--- config.mk ---
export PLATFORM = asap7
export DESIGN_NAME = rs_issue_scheduler
export DESIGN_NICKNAME = d
export VERILOG_FILES = /design/src/rtl/rs_issue_scheduler_pkg.sv /design/src/rtl/rs_prio_enc.sv /design/src/rtl/rs_issue_scheduler.sv
export SDC_FILE = /design/constraint.sdc
export NUM_CORES = 1
export LEC_CHECK = 0
export CORE_UTILIZATION = 65
export CORNER = BC
export CTS_BUF_LIST = BUFx8_ASAP7_75t_R BUFx16f_ASAP7_75t_R
export DETAILED_ROUTE_END_ITERATION = 8
export DONT_BUFFER_PORTS = 1
export HOLD_SLACK_MARGIN = 6.0
export PLACE_DENSITY_LB_ADDON = 0.08
export SKIP_CTS_REPAIR_TIMING = 1
export SYNTH_ARGS = -nofsm -noshare
export SYNTH_HDL_FRONTEND = slang
export SYNTH_SLANG_ARGS = --single-unit
--- constraint.sdc ---
# times in ps, capacitances in fF
create_clock -name clock -period 330 [get_ports clock]
set_input_delay 16.5 -clock clock [delete_from_list [all_inputs] [get_ports clock]]
set_output_delay 16.5 -clock clock [all_outputs]
set_load 2 [all_outputs]
--- src/rtl/rs_issue_scheduler_pkg.sv ---
// Shared types and constants for the reservation-station issue scheduler.
package rs_issue_scheduler_pkg;

  // Functional-unit class carried by each RS row.
  typedef enum logic [1:0] {
    FuAlu   = 2'd0,
    FuMult  = 2'd1,
    FuLoad  = 2'd2,
    FuStore = 2'd3
  } FU_TYPE_T;

  localparam int unsigned NUM_FU = 4;

  // Slot positions within slot_valid / slot_idx.
  localparam int unsigned SLOT_ALU0 = 0;
  localparam int unsigned SLOT_ALU1 = 1;
  localparam int unsigned SLOT_MULT = 2;
  localparam int unsigned SLOT_MEM  = 3;

  // Number of set bits in a 4-bit grant vector.
  function automatic logic [2:0] popcount4(input logic [3:0] v);
    return {2'b00, v[0]} + {2'b00, v[1]} + {2'b00, v[2]} + {2'b00, v[3]};
  endfunction

endpackage

--- src/rtl/rs_prio_enc.sv ---
// Lowest-index priority encoder: reports whether any request bit is set and
// the index of the lowest one (oldest RS row).
module rs_prio_enc #(
  parameter int unsigned Width = 16,
  parameter int unsigned IdxW  = (Width > 1) ? $clog2(Width) : 1
) (
  input  logic [Width-1:0] req_i,
  output logic             valid_o,
  output logic [IdxW-1:0]  idx_o
);

  // Scan from the top down so the lowest set bit is the last one written.
  always_comb begin
    valid_o = 1'b0;
    idx_o   = '0;
    for (int i = Width - 1; i >= 0; i--) begin
      if (req_i[i]) begin
        valid_o = 1'b1;
        idx_o   = IdxW'(i);
      end
    end
  end

endmodule

--- src/rtl/rs_issue_scheduler.sv ---
// Per-cycle issue scheduler: binds up to four ready RS rows to the ALU0, ALU1,
// MULT and MEM slots, tracks multiplier occupancy and registers slot grants.
module rs_issue_scheduler
  import rs_issue_scheduler_pkg::*;
#(
  parameter int unsigned RS_SIZE  = 16,
  parameter int unsigned MULT_LAT = 4,
  localparam int unsigned IDX_W   = (RS_SIZE > 1) ? $clog2(RS_SIZE) : 1,
  localparam int unsigned CNT_W   = $clog2(MULT_LAT) + 1
) (
  input  logic                    clock,
  input  logic                    reset,
  input  logic [RS_SIZE-1:0]      row_ready,
  input  logic [2*RS_SIZE-1:0]    row_fu_type,
  input  logic [1:0]              LSQ_busy,
  input  logic                    ex_stall,
  input  logic                    squash,
  output logic [RS_SIZE-1:0]      issue_code,
  output logic [2:0]              issue_cnt,
  output logic [NUM_FU-1:0]       slot_valid,
  output logic [NUM_FU*IDX_W-1:0] slot_idx,
  output logic                    mult_busy
);

  logic [RS_SIZE-1:0] alu_mask, alu1_mask, mult_mask, mem_mask, alu0_onehot;
  logic [NUM_FU-1:0]  pick_valid, grant;
  logic [IDX_W-1:0]   pick_idx [NUM_FU];
  logic               grant_en;

  logic [CNT_W-1:0]        mult_cnt_q, mult_cnt_d;
  logic                    mult_busy_q, mult_busy_d;
  logic [NUM_FU-1:0]       slot_valid_q, slot_valid_d;
  logic [NUM_FU*IDX_W-1:0] slot_idx_q, slot_idx_d;

  // Per-class eligibility masks.
  always_comb begin
    FU_TYPE_T ty;
    ty        = FuAlu;
    alu_mask  = '0;
    mult_mask = '0;
    mem_mask  = '0;
    for (int i = 0; i < RS_SIZE; i++) begin
      ty           = FU_TYPE_T'(row_fu_type[2*i +: 2]);
      alu_mask[i]  = row_ready[i] && (ty == FuAlu);
      mult_mask[i] = row_ready[i] && (ty == FuMult) && (mult_cnt_q == '0);
      mem_mask[i]  = row_ready[i] && (((ty == FuLoad) && !LSQ_busy[0]) ||
                                      ((ty == FuStore) && !LSQ_busy[1]));
    end
  end

  rs_prio_enc #(.Width(RS_SIZE), .IdxW(IDX_W)) u_enc_alu0 (
    .req_i   (alu_mask),
    .valid_o (pick_valid[SLOT_ALU0]),
    .idx_o   (pick_idx[SLOT_ALU0])
  );

  rs_prio_enc #(.Width(RS_SIZE), .IdxW(IDX_W)) u_enc_alu1 (
    .req_i   (alu1_mask),
    .valid_o (pick_valid[SLOT_ALU1]),
    .idx_o   (pick_idx[SLOT_ALU1])
  );

  rs_prio_enc #(.Width(RS_SIZE), .IdxW(IDX_W)) u_enc_mult (
    .req_i   (mult_mask),
    .valid_o (pick_valid[SLOT_MULT]),
    .idx_o   (pick_idx[SLOT_MULT])
  );

  rs_prio_enc #(.Width(RS_SIZE), .IdxW(IDX_W)) u_enc_mem (
    .req_i   (mem_mask),
    .valid_o (pick_valid[SLOT_MEM]),
    .idx_o   (pick_idx[SLOT_MEM])
  );

  // ALU1 sees the ALU mask with ALU0's pick removed; gate all grants.
  always_comb begin
    alu0_onehot = pick_valid[SLOT_ALU0] ? (RS_SIZE'(1) << pick_idx[SLOT_ALU0]) : '0;
    alu1_mask   = alu_mask & ~alu0_onehot;
    grant_en    = reset && !ex_stall && !squash;
    grant       = grant_en ? pick_valid : '0;
  end

  // Same-cycle grant vector and count for RS compaction.
  always_comb begin
    issue_code = '0;
    for (int k = 0; k < NUM_FU; k++) begin
      if (grant[k]) begin
        issue_code = issue_code | (RS_SIZE'(1) << pick_idx[k]);
      end
    end
    issue_cnt = popcount4(grant);
  end

  // Multiplier occupancy counter; keeps counting even under ex_stall.
  always_comb begin
    mult_cnt_d = mult_cnt_q;
    if (squash) begin
      mult_cnt_d = '0;
    end else if (grant[SLOT_MULT]) begin
      mult_cnt_d = CNT_W'(MULT_LAT - 1);
    end else if (mult_cnt_q != '0) begin
      mult_cnt_d = mult_cnt_q - 1'b1;
    end
    mult_busy_d = (mult_cnt_d != '0);
  end

  // Slot register next state: squash clears, ex_stall holds, otherwise load.
  always_comb begin
    slot_valid_d = slot_valid_q;
    slot_idx_d   = slot_idx_q;
    if (squash) begin
      slot_valid_d = '0;
      slot_idx_d   = '0;
    end else if (!ex_stall) begin
      slot_valid_d = grant;
      for (int k = 0; k < NUM_FU; k++) begin
        slot_idx_d[k*IDX_W +: IDX_W] = grant[k] ? pick_idx[k] : '0;
      end
    end
  end

  // State registers with asynchronous active-low reset.
  always_ff @(posedge clock or negedge reset) begin
    if (!reset) begin
      mult_cnt_q   <= '0;
      mult_busy_q  <= 1'b0;
      slot_valid_q <= '0;
      slot_idx_q   <= '0;
    end else begin
      mult_cnt_q   <= mult_cnt_d;
      mult_busy_q  <= mult_busy_d;
      slot_valid_q <= slot_valid_d;
      slot_idx_q   <= slot_idx_d;
    end
  end

  assign slot_valid = slot_valid_q;
  assign slot_idx   = slot_idx_q;
  assign mult_busy  = mult_busy_q;

endmodule

==> impl_metrics.py, run 1 <==
metrics = {
    "grt": {
        "grt_pass1_wl_mm": 2.18,
        "grt_max_degree": 27,
        "grt_usage_pct": 13.5,
        "grt_pass1_vias": 4622,
        "overflow": 0,
    },
    "cts": {
        "root_buffer": "BUFx8",
        "clk_latency_ps": 35,
        "cts_max_level": 1,
        "clkTransAtPathRegs_ps": 14,
        "cts_sinks": 24,
        "clock_path_buffers": 2,
        "numCtsBuffers": 3,
        "cts_tree": "built",
    },
    "finish": {
        "final_common_cell": "INVx1",
        "areaGrowthSynthToFinish_pct": 6.07,
        "ff_latch_area_um2": 9.10,
        "stdcell_area_um2": 57.8,
        "antenna_cells": 0,
        "final_cell_count_no_fill": 606,
        "layout.nets": 595,
        "drive_gt1_share_pct": 25.2,
        "multiInputGateArea_um2": 40.2,
        "most-common-layout-cells": "92 x INVx1, 49 x AO21x1, 44 x AND3x1, 37 x NOR2x1, 31 x AND2x2",
        "fillers": 492,
    },
    "yosys": {
        "synth_seq_cells": 24,
        "avgSynthCellArea_um2": 0.106,
        "synth_compound_area_share_pct": 37.3,
        "synth_xor_area_share_pct": 0.589,
        "synth_area_leaders": "DFFASRHQNx1 17%, AO21x1 7.9%, INVx1 7.4%",
        "yosys.area.top_type_share_pct": 16.7,
        "yosysSeqAreaShare_pct": 16.7,
        "yosys_warnings": 1,
        "yosys.area_share.simple_pct": 35.7,
        "ys.flop_type": "DFFASRHQNx1",
        "synth.largest_area_cell": "DFFASRHQNx1",
        "ys_types": 45,
        "netlist_area_um2": 54.5,
        "synth_fa_ha_area_share_pct": 0.241,
        "syn_inst": 514,
        "async_reset_ff_share_pct": 100,
        "synth_comb_area_leader": "compound AO/OA/AOI/OAI gates",
    },
    "sta": {
        "finalHoldViolations": 0,
        "slew_violations": 0,
        "worst_slack_ps": 16.2,
        "max_clock_freq_ghz": 3.19,
        "min_period_over_period_pct": 95.1,
        "fin_setup_tns_ps": 0,
        "tightestPinTransition_ps": 71.0,
        "finalSetupViolations": 0,
        "fin_skew_ps": 1.42,
        "slew_headroom_pct": 77.8,
        "final.min_clock_period_ps": 314,
        "rsz0062_at_grt": "no",
    },
    "drt": {
        "drc": 0,
        "vias_per_cell": 8.54,
        "wl_m2_um": 430,
        "route.m3.wl_um": 704,
        "m4WireLength_um": 227,
        "wl_mm": 1.42,
        "routedWlPerCell_um": 2.34,
        "vias": 5174,
        "first_pass_iters": 4,
        "ant_nets": 0,
        "first_iter_violations": 251,
    },
    "setup_path": {
        "cp.required_ps": 314,
        "worstSetupPathType": "flop to primary output",
        "critPathSlowestCell": "DFFASRHQNx1",
        "path_max_fanout": 12,
        "critPathMaxStageDelay_ps": 54,
        "cp_cell_sequence": "AND3x2 -> BUFx3 -> OA21x2 -> NOR2x1 -> INVx1 -> OA21x2 -> INVx1 -> OA211x2 -> OR3x1",
        "timing.critical_path.from_type": "flop",
        "worstSetupEndpointType": "primary output",
        "arrival_ps": 297,
    },
    "placed_design": {
        "placed_area_um2": 56.6,
        "gp_congestion": 0.606,
        "pre_cts_ws_ps": 30.9,
        "dpl.hpwl_mm": 1.17,
        "portBuffers": 0,
        "placed_cells": 594,
    },
    "floorplan": {
        "die_x_um": 11.2,
        "die-area_um2": 124,
        "io-pin-count": 94,
        "die_h_um": 11.2,
        "fp-row-count": 33,
        "core_region_area_um2": 81.3,
        "start_util_pct": 67.0,
    },
    "outcome": {
        "outcome": "completed",
    },
    "power_and_ir_drop": {
        "p_per_area_nw_per_um2": 8760,
        "vdd.ir_drop.worst_mv": 3.07,
        "power_mw": 0.506,
        "total_leakage_power_nw": 34.0,
    },
    "job": {
        "drv_cap": 0,
    },
    "worst_hold_path": {
        "min_path_type": "input pin to flop",
    },
}
## synth_stat cells (6+ instances only)
cell,instances
DFFASRHQNx1,24
AO21x1,49
AO32x1,25
OAI21x1,6
OA33x2,7
INVx1,92
AND2x2,31
OR3x1,27
OA211x2,15
NAND2x1,25
AND4x1,8
OA21x2,20
BUFx2,8
OR2x2,9
AO33x2,13
AND3x1,45
AO221x1,11
NOR2x1,37
AOI21x1,6
## cells by family (layout without fill, tap and decap cells)
kind of cell | count (synthesis) | count (layout)
fa+ha+maj | 1 | 1
xor+xnor | 2 | 2
flops | 24 | 24
buf+inv | 105 | 108
compound gates | 173 | 173
simple gates | 208 | 208
other cells | 1 | 24
## final timing paths
| path | from | end | slack [ps] | cells after the start |
|---|---|---|---|---|
| worst max-delay path | mult_cnt_q[1]$_DFF_PN0_ | issue_cnt[0] | 16 | 9 |
| worst min-delay path | ex_stall | slot_idx[9]$_DFFE_PN0P_ | 8 | 2 |
| worst max register to register | mult_cnt_q[1]$_DFF_PN0_ | slot_idx[8]$_DFFE_PN0P_ | 100 | 6 |
| worst min register to register | slot_idx[6]$_DFFE_PN0P_ | slot_idx[6]$_DFFE_PN0P_ | 40 | 1 |
| max in group asynchronous | reset | slot_idx[14]$_DFFE_PN0P_ | 272 | 4 |
| min in group asynchronous | reset | slot_idx[0]$_DFFE_PN0P_ | 11 | 3 |
## layer usage
metal  vias to the layer above  share of wire (%)  GRT usage (%)
M5                           2                3.9           2.99
M3                         523                 50           29.0
M7                           -                  0              0
M2                        2652                 30           28.8
M1                        1926                  -              -
M4                          71                 16           4.15
M6                           0              0.070              0
## stage by stage
stage          util, %  hold WS [ps]
2_1_floorplan        -        -0.403
3_3_place_gp      69.6        0.0474
3_5_place_dp      69.6        0.0843
4_1_cts           70.4         -38.3
5_1_grt           71.1          9.18
6_report          71.1          8.42
## sequential cells by signal, summed over array words and instances, names as in the netlist
| signal | count |
|---|---|
| mult_cnt_q | 3 |
| slot_idx | 16 |
| slot_valid | 4 |
| mult_busy | 1 |
## power by group
part	leakage [nW]	internal [mW]	switching, mW
Sequential	2.47	0.0846	0.00768
Combinational	31.0	0.137	0.196
Clock	0.506	0.0430	0.0386
Total	34.0	0.264	0.242
## final cells by class
cell class	instances	area share [%]
Inverter	94	7.19
Clock buffer	3	0.908
Clock inverter	1	0.126
Multi-Input combinational cell	384	69.6
Timing Repair Buffer	10	1.31
Tie cell	24	1.82
Tap cell	66	3.33
Sequential cell	24	15.7
## critical path: cells and delay by family, from the launching register on
kind,cells,cell delay (ps)
AOI/OAI and AO/OA,3,83
and+or+nand+nor,3,72
DFF,1,54
buffers and inverters,3,49
(Power assumes the default switching activity.)
==> run 2: changes to the inputs <==
RECOVER_POWER = 100   (was default)
==> run 2 against run 1 <==
  * Cell count stayed put
  * Flip-flop and latch count stayed put
  * Die area stayed put
  * Global-route usage stayed put
  * Routed wire length stayed put
  * Worst setup slack better by 1.4 ps
  * Combinational power hardly changed
  * Highest routed layer is now M5
==> impl_metrics.py, run 2 (synthesis gave the netlist of run 1 again) <==
metrics = {
    "sta": {
        "max_clock_freq_ghz": 3.20,
        "slew_headroom_pct": 78.1,
        "min_period_over_period_pct": 94.7,
        "fin_skew_ps": 1.16,
        "tightestPinTransition_ps": 70.2,
        "slew_violations": 0,
        "rsz0062_at_grt": "no",
        "finalSetupViolations": 0,
        "finalHoldViolations": 0,
        "fin_setup_tns_ps": 0,
        "hold_slack_ps": 8.48,
        "final.min_clock_period_ps": 312,
    },
    "setup_path": {
        "path_max_fanout": 12,
        "timing.critical_path.from_type": "flop",
        "cp.required_ps": 314,
        "arrival_ps": 296,
        "worstSetupEndpointType": "primary output",
        "worstSetupPathType": "flop to primary output",
    },
    "grt": {
        "grt_pass1_wl_mm": 2.18,
        "grt_pass1_vias": 4622,
        "overflow": 0,
        "use_m2_pct": 28.8,
        "grt.busiest_layer": "M3",
        "grtUsagem4_pct": 4.15,
        "grt_max_degree": 27,
        "grtUsagem3_pct": 29.0,
        "grt_usage_pct": 13.5,
    },
    "worst_hold_path": {
        "min_path_type": "input pin to flop",
    },
    "cts": {
        "cts_sinks": 24,
        "clk_latency_ps": 35,
        "cts_max_level": 1,
        "clkTransAtPathRegs_ps": 13,
        "root_buffer": "BUFx8",
        "numCtsBuffers": 3,
        "cts_tree": "built",
        "clock_path_buffers": 2,
    },
    "finish": {
        "final_cell_count_no_fill": 606,
        "areaGrowthSynthToFinish_pct": 5.86,
        "antenna_cells": 0,
        "layout.nets": 595,
        "most-common-layout-cells": "92 x INVx1, 49 x AO21x1, 44 x AND3x1, 38 x NOR2x1, 31 x AND2x2",
        "drive_gt1_share_pct": 24.8,
        "largest_reg_flops": 16,
        "final_common_cell": "INVx1",
    },
    "power_and_ir_drop": {
        "vdd.ir_drop.worst_mv": 3.04,
        "p_per_area_nw_per_um2": 8730,
        "total_leakage_power_nw": 33.9,
    },
    "floorplan": {
        "die_h_um": 11.2,
        "die_x_um": 11.2,
        "start_util_pct": 67.0,
        "io-pin-count": 94,
        "core_region_area_um2": 81.3,
        "die-area_um2": 124,
        "fp-row-count": 33,
    },
    "placed_design": {
        "portBuffers": 0,
        "placed_cells": 594,
        "gp_congestion": 0.606,
        "dpl.hpwl_mm": 1.17,
    },
    "drt": {
        "wl_mm": 1.42,
        "first_iter_violations": 216,
        "vias_per_cell": 8.47,
        "ant_nets": 0,
        "drc": 0,
        "first_pass_iters": 4,
        "vias": 5130,
        "routedWlPerCell_um": 2.34,
    },
    "job": {
        "drv_cap": 0,
    },
    "outcome": {
        "outcome": "completed",
    },
}
run 2: cell types whose count changed in the layout (fill, tap and decap cells not counted):
cell,change
NAND2x1,+1
NAND2x2,-1
NOR2x1,+1
NOR2x2,-1
run 2: report_power, final:
part	total [mW]	internal (mW)	switching (mW)
logic	0.330	0.136	0.194
clock network	0.0809	0.0430	0.0380
registers	0.0923	0.0846	0.00768
total	0.504	0.264	0.240
run 2: path summary, 6_finish.rpt:
kind                                               from                       to  slack (ps)  cells after the start
worst max-delay path            mult_cnt_q[1]$_DFF_PN0_             issue_cnt[0]          18                      9
worst min-delay path                           ex_stall  slot_idx[9]$_DFFE_PN0P_           8                      2
max in group asynchronous                         reset  slot_idx[3]$_DFFE_PN0P_         272                      4
worst max register to register  mult_cnt_q[1]$_DFF_PN0_  slot_idx[8]$_DFFE_PN0P_         102                      6
min in group asynchronous                         reset  slot_idx[0]$_DFFE_PN0P_          11                      3
worst min register to register  slot_idx[6]$_DFFE_PN0P_  slot_idx[6]$_DFFE_PN0P_          40                      1
run 2: metrics by stage:
step           worst slack [ps]  power, mW  cell area (um2)  util, %
3_3_place_gp               35.7      0.412             56.6     69.6
6_report                   17.6      0.504             57.7     71.0
5_1_grt                    7.53      0.520             57.7     71.0
3_5_place_dp               30.9      0.416             56.6     69.6
2_1_floorplan              40.4      0.388             55.5        -
4_1_cts                    11.4      0.496             57.2     70.4
run 2: layout make-up:
| cell class | instances | area, um2 |
|---|---|---|
| clock inverters | 1 | 0.0729 |
| fillers | 493 | 23.6 |
| multi-input cells | 384 | 40.1 |
| tie cells | 24 | 1.05 |
| clock buffers | 3 | 0.525 |
| well taps | 66 | 1.92 |
| repair buffers | 10 | 0.758 |
| inverters | 94 | 4.16 |
| flip-flops and latches | 24 | 9.10 |
run 2: per-layer routing:
layer / share of wire, % / routed length, um / up-vias
M7: 0 / 0 / -
M6: 0 / 0 / 0
M5: 3.9 / 56 / 0
M4: 16 / 226 / 70
M3: 50 / 706 / 500
M2: 30 / 430 / 2634
M1: - / - / 1926
run 2: worst max-delay path, stage by stage (launching register included):
cell         delay (ps)
DFFASRHQNx1          53
AND3x2               34
BUFx3                23
OA21x2               21
NOR2x1               13
INVx1                11
OA21x2               31
INVx1                14
OA211x2              30
OR3x1                24
